<file path="src/rtl/hamming_pair_encoder.sv">
// hamming_pair_encoder
// Encodes each incoming nibble as a Hamming(7,4) codeword and pairs the
// low and high codewords of a byte into one result word. The result word
// is offered through a one-entry valid/ready output slot. Sticky flags
// report out-of-sequence nibbles and pairs dropped because the slot was full.
//
// Build option: define HAMMING_SECDED_EN to append an overall parity bit
// (cw[7]) to each codeword and pack the two 8-bit codewords into code_o.
// Without it, the two 7-bit codewords sit in code_o[13:0] and the top two
// bits of code_o are zero.
module hamming_pair_encoder (
  input  logic        clk,
  input  logic        rst,
  input  logic [3:0]  nib_i,
  input  logic        first_i,
  input  logic        nib_valid_i,
  input  logic        code_ready_i,
  input  logic        clr_i,
  output logic [15:0] code_o,
  output logic        code_valid_o,
  output logic        seq_err_o,
  output logic        overrun_o
);

`ifdef HAMMING_SECDED_EN
  localparam int CW = 8;
`else
  localparam int CW = 7;
`endif

  typedef enum logic {
    WAIT_LOW  = 1'b0,
    WAIT_HIGH = 1'b1
  } state_t;

  state_t          state_reg, state_next;
  logic [CW-1:0]   low_cw_reg, low_cw_next;
  logic [15:0]     code_reg, code_next;
  logic            valid_reg, valid_next;
  logic            seq_err_reg, seq_err_next;
  logic            overrun_reg, overrun_next;

  logic [CW-1:0]   cw_in;
  logic [15:0]     pair_word;
  logic            slot_free;
  logic            seq_set;
  logic            overrun_set;

  // Hamming(7,4) encoding of a single nibble, optionally extended with
  // an overall parity bit for single-error-correct / double-error-detect.
  function automatic logic [CW-1:0] encode(input logic [3:0] d);
    logic [6:0]    h;
    logic [CW-1:0] r;
    h[0] = d[0] ^ d[1] ^ d[3];
    h[1] = d[0] ^ d[2] ^ d[3];
    h[2] = d[0];
    h[3] = d[1] ^ d[2] ^ d[3];
    h[4] = d[1];
    h[5] = d[2];
    h[6] = d[3];
`ifdef HAMMING_SECDED_EN
    r = {^h, h};
`else
    r = h;
`endif
    return r;
  endfunction

  // Codeword of the nibble currently presented, and the word it would
  // complete together with the stored low codeword.
  always_comb begin
    cw_in = encode(nib_i);
`ifdef HAMMING_SECDED_EN
    pair_word = {cw_in, low_cw_reg};
`else
    pair_word = {2'b00, cw_in, low_cw_reg};
`endif
  end

  // The output slot can take a new pair if it is empty or being drained
  // on this same edge.
  assign slot_free = !valid_reg || code_ready_i;

  // Next-state logic: pairing FSM, output slot and sticky flags.
  always_comb begin
    state_next   = state_reg;
    low_cw_next  = low_cw_reg;
    code_next    = code_reg;
    valid_next   = valid_reg && !code_ready_i;
    seq_set      = 1'b0;
    overrun_set  = 1'b0;

    if (nib_valid_i) begin
      case (state_reg)
        WAIT_LOW: begin
          if (first_i) begin
            low_cw_next = cw_in;
            state_next  = WAIT_HIGH;
          end else begin
            // A high nibble with no low partner is thrown away.
            seq_set = 1'b1;
          end
        end
        WAIT_HIGH: begin
          if (!first_i) begin
            state_next = WAIT_LOW;
            if (slot_free) begin
              code_next  = pair_word;
              valid_next = 1'b1;
            end else begin
              // Slot still owned by the consumer: keep its word intact.
              overrun_set = 1'b1;
            end
          end else begin
            // A second low nibble restarts the pair with the newer data.
            seq_set     = 1'b1;
            low_cw_next = cw_in;
          end
        end
        default: state_next = WAIT_LOW;
      endcase
    end

    // Clear is overridden by a simultaneous set event.
    seq_err_next = seq_set     || (seq_err_reg && !clr_i);
    overrun_next = overrun_set || (overrun_reg && !clr_i);
  end

  // State and output registers, cleared asynchronously.
  always_ff @(posedge clk or posedge rst) begin
    if (rst) begin
      state_reg   <= WAIT_LOW;
      low_cw_reg  <= '0;
      code_reg    <= '0;
      valid_reg   <= 1'b0;
      seq_err_reg <= 1'b0;
      overrun_reg <= 1'b0;
    end else begin
      state_reg   <= state_next;
      low_cw_reg  <= low_cw_next;
      code_reg    <= code_next;
      valid_reg   <= valid_next;
      seq_err_reg <= seq_err_next;
      overrun_reg <= overrun_next;
    end
  end

  assign code_o       = code_reg;
  assign code_valid_o = valid_reg;
  assign seq_err_o    = seq_err_reg;
  assign overrun_o    = overrun_reg;

endmodule

</file>
<file path="config.mk">
export PLATFORM = asap7
export DESIGN_NAME = hamming_pair_encoder
export DESIGN_NICKNAME = d
export VERILOG_FILES = /design/src/rtl/hamming_pair_encoder.sv
export SDC_FILE = /design/constraint.sdc
export NUM_CORES = 1
export LEC_CHECK = 0
export ABC_AREA = 1
export BUFFER_PORTS_ARGS = -buffer_cell BUFx2_ASAP7_75t_R
export CAP_MARGIN = 15
export CORE_MARGIN = 0.5
export CORE_UTILIZATION = 35
export CORNER = TC
export CTS_CLUSTER_DIAMETER = 10
export DETAILED_ROUTE_END_ITERATION = 16
export PLACE_DENSITY = 0.6
export RECOVER_POWER = 100
export SLEW_MARGIN = 10
export SYNTH_ARGS = -nofsm -noshare
export SYNTH_HDL_FRONTEND = slang
export SYNTH_SLANG_ARGS = --single-unit
</file>
<file path="constraint.sdc">
# times in ps, capacitances in fF
create_clock -name clk -period 256 [get_ports clk]
set_clock_uncertainty 15 [all_clocks]
set_input_delay 51.2 -clock clk [delete_from_list [all_inputs] [get_ports clk]]
set_output_delay 51.2 -clock clk [all_outputs]
set_load 10 [all_outputs]
</file>
======== Yosys cells after proc, flatten, opt, wreduce, memory -nomap -nowiden ========
Cells that the tools add are included.
storage, ports and cells
  output and inout port bits .............. 19
  logic and storage cells ................. 38
  input port bits ......................... 10
  register bits ........................... 25
cells by class
  mux-type cells .......................... 13
  reductions and logical operators ........ 11
  bitwise logic cells ..................... 8
operators with widths
  operator                            number
  1-bit 2-to-1 mux                    11
  7-bit 2-to-1 mux                    1
  1-bit bitwise XOR                   6
  4-bit AND reduction                 1
  1-bit logical AND                   3
  1-bit logical NOT                   3
  1-bit logical OR                    3
  1-bit inverter                      2
  1-bit case mux with 2 select lines  1
  2-bit AND reduction                 1

======== Depth between registers and ports, before layout ========
Gate-level depths: netlist of the first run.
  depth in word-level cells ............... 7
  mapped depth ............................ 5
  gate-level depth less buffers ........... 4

======== Worst setup path after synthesis of the first run ========
No wires, ideal clock.
  kind .................................... reg-to-reg
  from .................................... reg state_reg
  to ...................................... reg code_reg[0], in the netlist code_o[0]
  buffers on the path ..................... 1
  setup time .............................. 26.9 ps
  period minus slack after synthesis ...... 214.8 ps
  stages on the path, launching flop included .. 5
  data arrival time ....................... 172.8 ps
  setup slack ............................. 41.2 ps
  required time ........................... 214.1 ps
  cells stage by stage .................... DFFASRHQNx1 NOR3x2 AND2x4 BUFx12f OAI21x1
between the ends
  word-level cells in the longest chain between the ends .. 1
RTL lines
  item                           RTL line  text
  start, declared                36        state_t state_reg, state_next;
  start signal, assigned         139       state_reg <= state_next;
  4-bit AND reduction (no line)  n/a
  end signal, assigned           141       code_reg <= code_next;
  end, declared                  38        logic [15:0] code_reg, code_next;
No other way between the ends.
A chain may end at the register's enable or synchronous reset.

======== Final worst setup path of the first run ========
  from .................................... reg code_reg[9], in the netlist code_o[9]
  to ...................................... out code_o[9]
RTL lines
  item           RTL line  text
  end, declared  19        output logic [15:0] code_o,
No word-level cell between the ends.

==> results_dict.tcl, run 1 <==
set metrics [dict create \
    overflow 0 \
    m2_usage_pct 12.5 \
    clkTransAtPathRegs_ps 42 \
    clk_latency_ps 49 \
    critPathArrivalTime_ps 176 \
    busiest_layer "M2" \
    drt_iter0_markers 13 \
    drtPass1Iterations 2 \
    required_ps 190 \
    wl_m3_um 142 \
    yosysTopAreaCell "DFFASRHQNx1" \
    grt_util_all_layers_pct 5.75 \
    grt_pass1_wl_um 494 \
    m4_usage_pct 1.28 \
    dr_wl_m4_um 20 \
    gp_congestion 0.485 \
    cts.path.max_buffers 2 \
    io_pins 29 \
    finalCriticalPeriod_ps 243 \
    grt_max_degree 24 \
    worstMarginPinSlew_ps 99.3 \
    die_h_um 8.34 \
    ff2ff_path_depth 4 \
    final_common_cell "BUFx2" \
    crit_fanout 2 \
    hold_depth 2 \
    max_freq_ghz 4.12 \
    largest_register_ffs 14 \
    cts_tree "built" \
    ys_seq_area_share_pct 50.2 \
    yosys_warnings 1 \
    hold_violations 0 \
    area_delta_synth_final_pct 24.6 \
    clockRootBuffer "BUFx2" \
    irDropWorstVdd_v 0.00239 \
    place_inst 225 \
    synth.avg_cell_area_um2 0.154 \
    p_leak_nw 13.7 \
    row_count 27 \
    relSlewSlack_pct 69.0 \
    start_util_pct 35.5 \
    synth-seq-cells 25 \
    critPathKind "reg -> out" \
    syn_area_um2 18.9 \
    crit_path_start_kind "register" \
    status "finished, final reports clean" \
    postLayoutCoreUtil_pct 44.3 \
    port-buffer-count 26 \
    detail_route.wl_per_cell_um 1.23 \
    ys_types 23 \
    endpoint_kind "output pin" \
    drc 0 \
    fin_nets 188 \
    core-area_um2 53.1 \
    clock-sinks 25 \
    wl_m2_um 104 \
    vias 1153 \
    powerDensity_mw_per_mm2 15700 \
    hp-class "in -> reg" \
    die_x_um 8.34 \
    min_period_over_period_pct 94.8 \
    cts_resized 0 \
    cts-buffers-inserted 3 \
    rsz0062_at_grt "false" \
    h-tree-depth 1 \
    synthTopCellsByArea "DFFASRHQNx1 50%, NAND3x1 9.3%, INVx1 6.9%" \
    final_max_slew_viol_count 0 \
    maxCapViolCount 0 \
    final_cell_mix "32 x BUFx2, 31 x INVx1, 25 x DFFASRHQNx1, 25 x TIEHIx1" \
    routed_wl_um 283 \
    synth_cells 123 \
    hpwl_um 227 \
    fin_tns_setup_ps 0 \
    final-setup-viol-count 0 \
    final_antenna_net_count 0 \
    final-instance-count-excl-fill 231 \
    grt_pass1_vias 1111 \
    drive_gt1_share_pct 26.0 \
    synth_top_area_share_pct 50.2 \
    via_per_inst 4.99 \
    die-area_um2 69.6 \
    diodes 0 \
    grt.m3_usage_pct 11.5 \
]
==> Yosys cell counts, drive strengths merged <==
master	number
AND2	2
AND3	2
AO21	5
AO22	1
AOI21	9
BUF	6
DFFASRHQN	25
INV	32
NAND3	11
NOR2	9
NOR3	1
OAI21	11
OR2	1
OR3	1
TIEHI	1
TIELO	1
XOR2	5
==> worst max-delay path, stage by stage, from the launching register on <==
cell and delay, ps:
DFFASRHQNx1 73, INVx1 15, BUFx2 39
==> area by class of cell <==
class / instances / area (um^2)
flip-flops and latches: 25 / 9.48
clock buffers: 4 / 0.423
repair buffers: 31 / 2.35
tie cells: 27 / 1.18
well taps: 54 / 1.57
inverters: 32 / 1.43
multi-input cells: 58 / 7.09
fillers: 288 / 29.6
==> cell families (layout without fill, tap and decap cells) <==
group | after synthesis | count (layout) | synth area share, %
and+or+nand+nor | 27 | 27 | 18.1
other | 2 | 27 | 0.463
buffers and inverters | 38 | 67 | 11.5
AOI/OAI and AO/OA | 26 | 26 | 15.4
DFF | 25 | 25 | 50.2
xor gates and xnor gates | 5 | 5 | 4.25
==> where the power goes <==
| group | switching, W | internal (W) |
|---|---|---|
| combinational | 0.000118 | 0.0000431 |
| clock | 0.0000338 | 0.0000285 |
| sequential | 0.0000160 | 0.000129 |
==> timing repair <==
| item | CTS | global route |
|---|---|---|
| hold buffers | 2 | 0 |
| setup buffers | 0 | 0 |
| endpoints found under the hold margin | 2 | 0 |
==> through the flow <==
step	power (W)	setup WS, ps	instance area, um^2	hold slack, ps
after detailed placement	0.000311	37.9	23.0	40.2
after global placement	0.000310	38.0	23.0	40.0
final	0.000369	13.4	23.5	4.61
after CTS	0.000373	9.87	23.6	2.10
after floorplan	0.000280	41.2	20.0	39.9
after global routing	0.000381	4.56	23.5	1.89
==> layer usage <==
metal / vias up / share of wire [%]
M1: 450 / -
M6: 0 / 0
M5: 0 / 5.7
M7: - / 0
M3: 56 / 50
M4: 24 / 7.1
M2: 623 / 37
==> worst paths after layout <==
kind / end / slack (ps) / from
max reg2reg: code_o[6] / 17 / code_valid_o
min reg2reg: code_o[5] / 39 / code_o[5]
min in group asynchronous: state_reg / 13 / rst
max in group asynchronous: code_o[0] / 135 / rst
max: code_o[9] / 13 / code_o[9]
min: low_cw_reg[5] / 5 / nib_i[2]
Power figures use the tool's default switching activity.
==> run 2: changes to the inputs <==
- CTS_BUF_LIST: not set -> BUFx2_ASAP7_75t_R BUFx4_ASAP7_75t_R BUFx8_ASAP7_75t_R
==> run 2 against run 1 <==
  * Wire length rose by 0.35%
  * Non-clock buffer count did not move
  * Count of clock-buffer cells in the layout fell by 1
  * Hold slack got worse by 0.14 ps
  * Combinational power barely moved
  * Via count barely moved
  * Critical path depth did not move
  * Register-to-register slack barely moved
==> results_dict.tcl, run 2 (synthesized netlist as in run 1, its figures left out) <==
set metrics [dict create \
    status "finished, final reports clean" \
    cts.path.max_buffers 2 \
    wl_m3_um 142 \
    design_area_um2 23.4 \
    rsz0062_at_grt "false" \
    hpwl_um 227 \
    vias 1154 \
    final_antenna_net_count 0 \
    crit_fanout 2 \
    p_seq_share_pct 41.1 \
    largest_register_ffs 14 \
    port-buffer-count 26 \
    drc 0 \
    grt_pass1_vias 1114 \
    ff2ff_path_depth 4 \
    required_ps 190 \
    power_frac_comb_pct 45.6 \
    power.switching_w 0.000168 \
    postLayoutCoreUtil_pct 44.0 \
    h-tree-depth 1 \
    final_cell_mix "32 x BUFx2, 31 x INVx1, 25 x DFFASRHQNx1, 25 x TIEHIx1" \
    worstMarginPinSlew_ps 98.4 \
    crit_path_start_kind "register" \
    routed_wl_um 284 \
    area_delta_synth_final_pct 23.8 \
    grt_util_all_layers_pct 5.75 \
    hold_depth 2 \
    final-setup-viol-count 0 \
    dr_wl_m4_um 20 \
    final_common_cell "BUFx2" \
    diodes 0 \
    clock-sinks 25 \
    clkTransAtPathRegs_ps 43 \
    hold_violations 0 \
    final_max_slew_viol_count 0 \
    fin_tns_setup_ps 0 \
    overflow 0 \
    powerDensity_mw_per_mm2 15100 \
    clk_latency_ps 49 \
    max_freq_ghz 4.13 \
    critPathKind "reg -> out" \
    relSlewSlack_pct 69.2 \
    io_pins 29 \
    start_util_pct 35.5 \
    hp-class "in -> reg" \
    p_int_w 0.000186 \
    p_clk_share_pct 13.3 \
    die-area_um2 69.6 \
    irDropWorstVdd_v 0.00234 \
    r2r_end "code_o[6]" \
    min_period_over_period_pct 94.7 \
    place_inst 225 \
    min_to "low_cw_reg[5]" \
    core-area_um2 53.1 \
    cts_tree "built" \
    die_h_um 8.34 \
    fin_nets 188 \
    row_count 27 \
    die_x_um 8.34 \
    finalCriticalPeriod_ps 242 \
    via_per_inst 5.00 \
    p_leak_nw 13.4 \
    switching_share_pct 47.5 \
    drtPass1Iterations 2 \
    cts-buffers-inserted 3 \
    maxCapViolCount 0 \
    place_area_um2 23.0 \
    detail_route.wl_per_cell_um 1.23 \
    wl_m2_um 104 \
    r2r_start "code_valid_o" \
    final-instance-count-excl-fill 231 \
    ff2ff_setup_slack_ps 18 \
    drt_iter0_markers 13 \
    gp_congestion 0.485 \
    critPathArrivalTime_ps 176 \
    grt_max_degree 24 \
    clockRootBuffer "BUFx2" \
    endpoint_kind "output pin" \
    grt_pass1_wl_um 494 \
    drive_gt1_share_pct 26.0 \
    min_from "nib_i[2]" \
]
run 2: cell count changes in the layout (fill, tap and decap cells not counted), sizes merged:
cell,previous run,this run
INV,32,33
BUF,35,34
run 2: power groups by stage:
stage	Clock, W	Sequential [W]	Combinational (W)
finish	0.0000469	0.000145	0.000161
global route	0.0000512	0.000147	0.000167
CTS	0.0000493	0.000146	0.000163
detailed placement	0	0.000149	0.000162
global placement	0	0.000149	0.000161
floorplan	0	0.000147	0.000133
run 2: cell type report:
class / instances / area [um^2]
tap: 54 / 1.57
clock buffer: 3 / 0.219
tie: 27 / 1.18
inverter: 32 / 1.43
timing repair buffer: 31 / 2.35
sequential: 25 / 9.48
fill: 289 / 29.8
clock inverter: 1 / 0.0583
multi-input combinational: 58 / 7.09
run 2: worst max path at each step:
stage / from / to / slack (ps) / cells past startpoint
finish: code_o[0] / code_o[0] / 14 / 2
global route: code_o[12] / code_o[12] / 5 / 2
CTS: code_o[0] / code_o[0] / 10 / 2
detailed placement: code_ready_i / code_o[12] / 38 / 6
global placement: code_ready_i / code_o[6] / 38 / 6
floorplan: state_reg / code_o[0] / 41 / 4
run 2: metal layers:
layer / global-route usage, % / up-vias / part of all wire, %
M6: 0 / 0 / 0
M4: 1.28 / 24 / 7.0
M5: 2.86 / 0 / 5.6
M3: 11.5 / 58 / 50
M2: 12.5 / 622 / 37
M1: - / 450 / -
M7: 0 / - / 0
run 2: stage by stage:
| stage | hold slack (ps) | power (W) | worst slack (ps) |
|---|---|---|---|
| 2_1_floorplan | 39.9 | 0.000280 | 41.2 |
| 6_report | 4.47 | 0.000353 | 13.6 |
| 3_5_place_dp | 40.2 | 0.000311 | 37.9 |
| 5_1_grt | 1.89 | 0.000366 | 5.04 |
| 4_1_cts | 2.10 | 0.000358 | 9.87 |
| 3_3_place_gp | 40.0 | 0.000310 | 38.0 |
run 2: critical path, cell delays in order, from the launching register on:
cell	delay, ps
DFFASRHQNx1	73
INVx1	14
BUFx2	38
run 2: repair_timing:
item	in CTS	in global routing
resized for setup	0	0
endpoints found under the setup margin	0	0
setup buffers	0	0
hold buffers	2	0
hold endpoints to repair	2	0
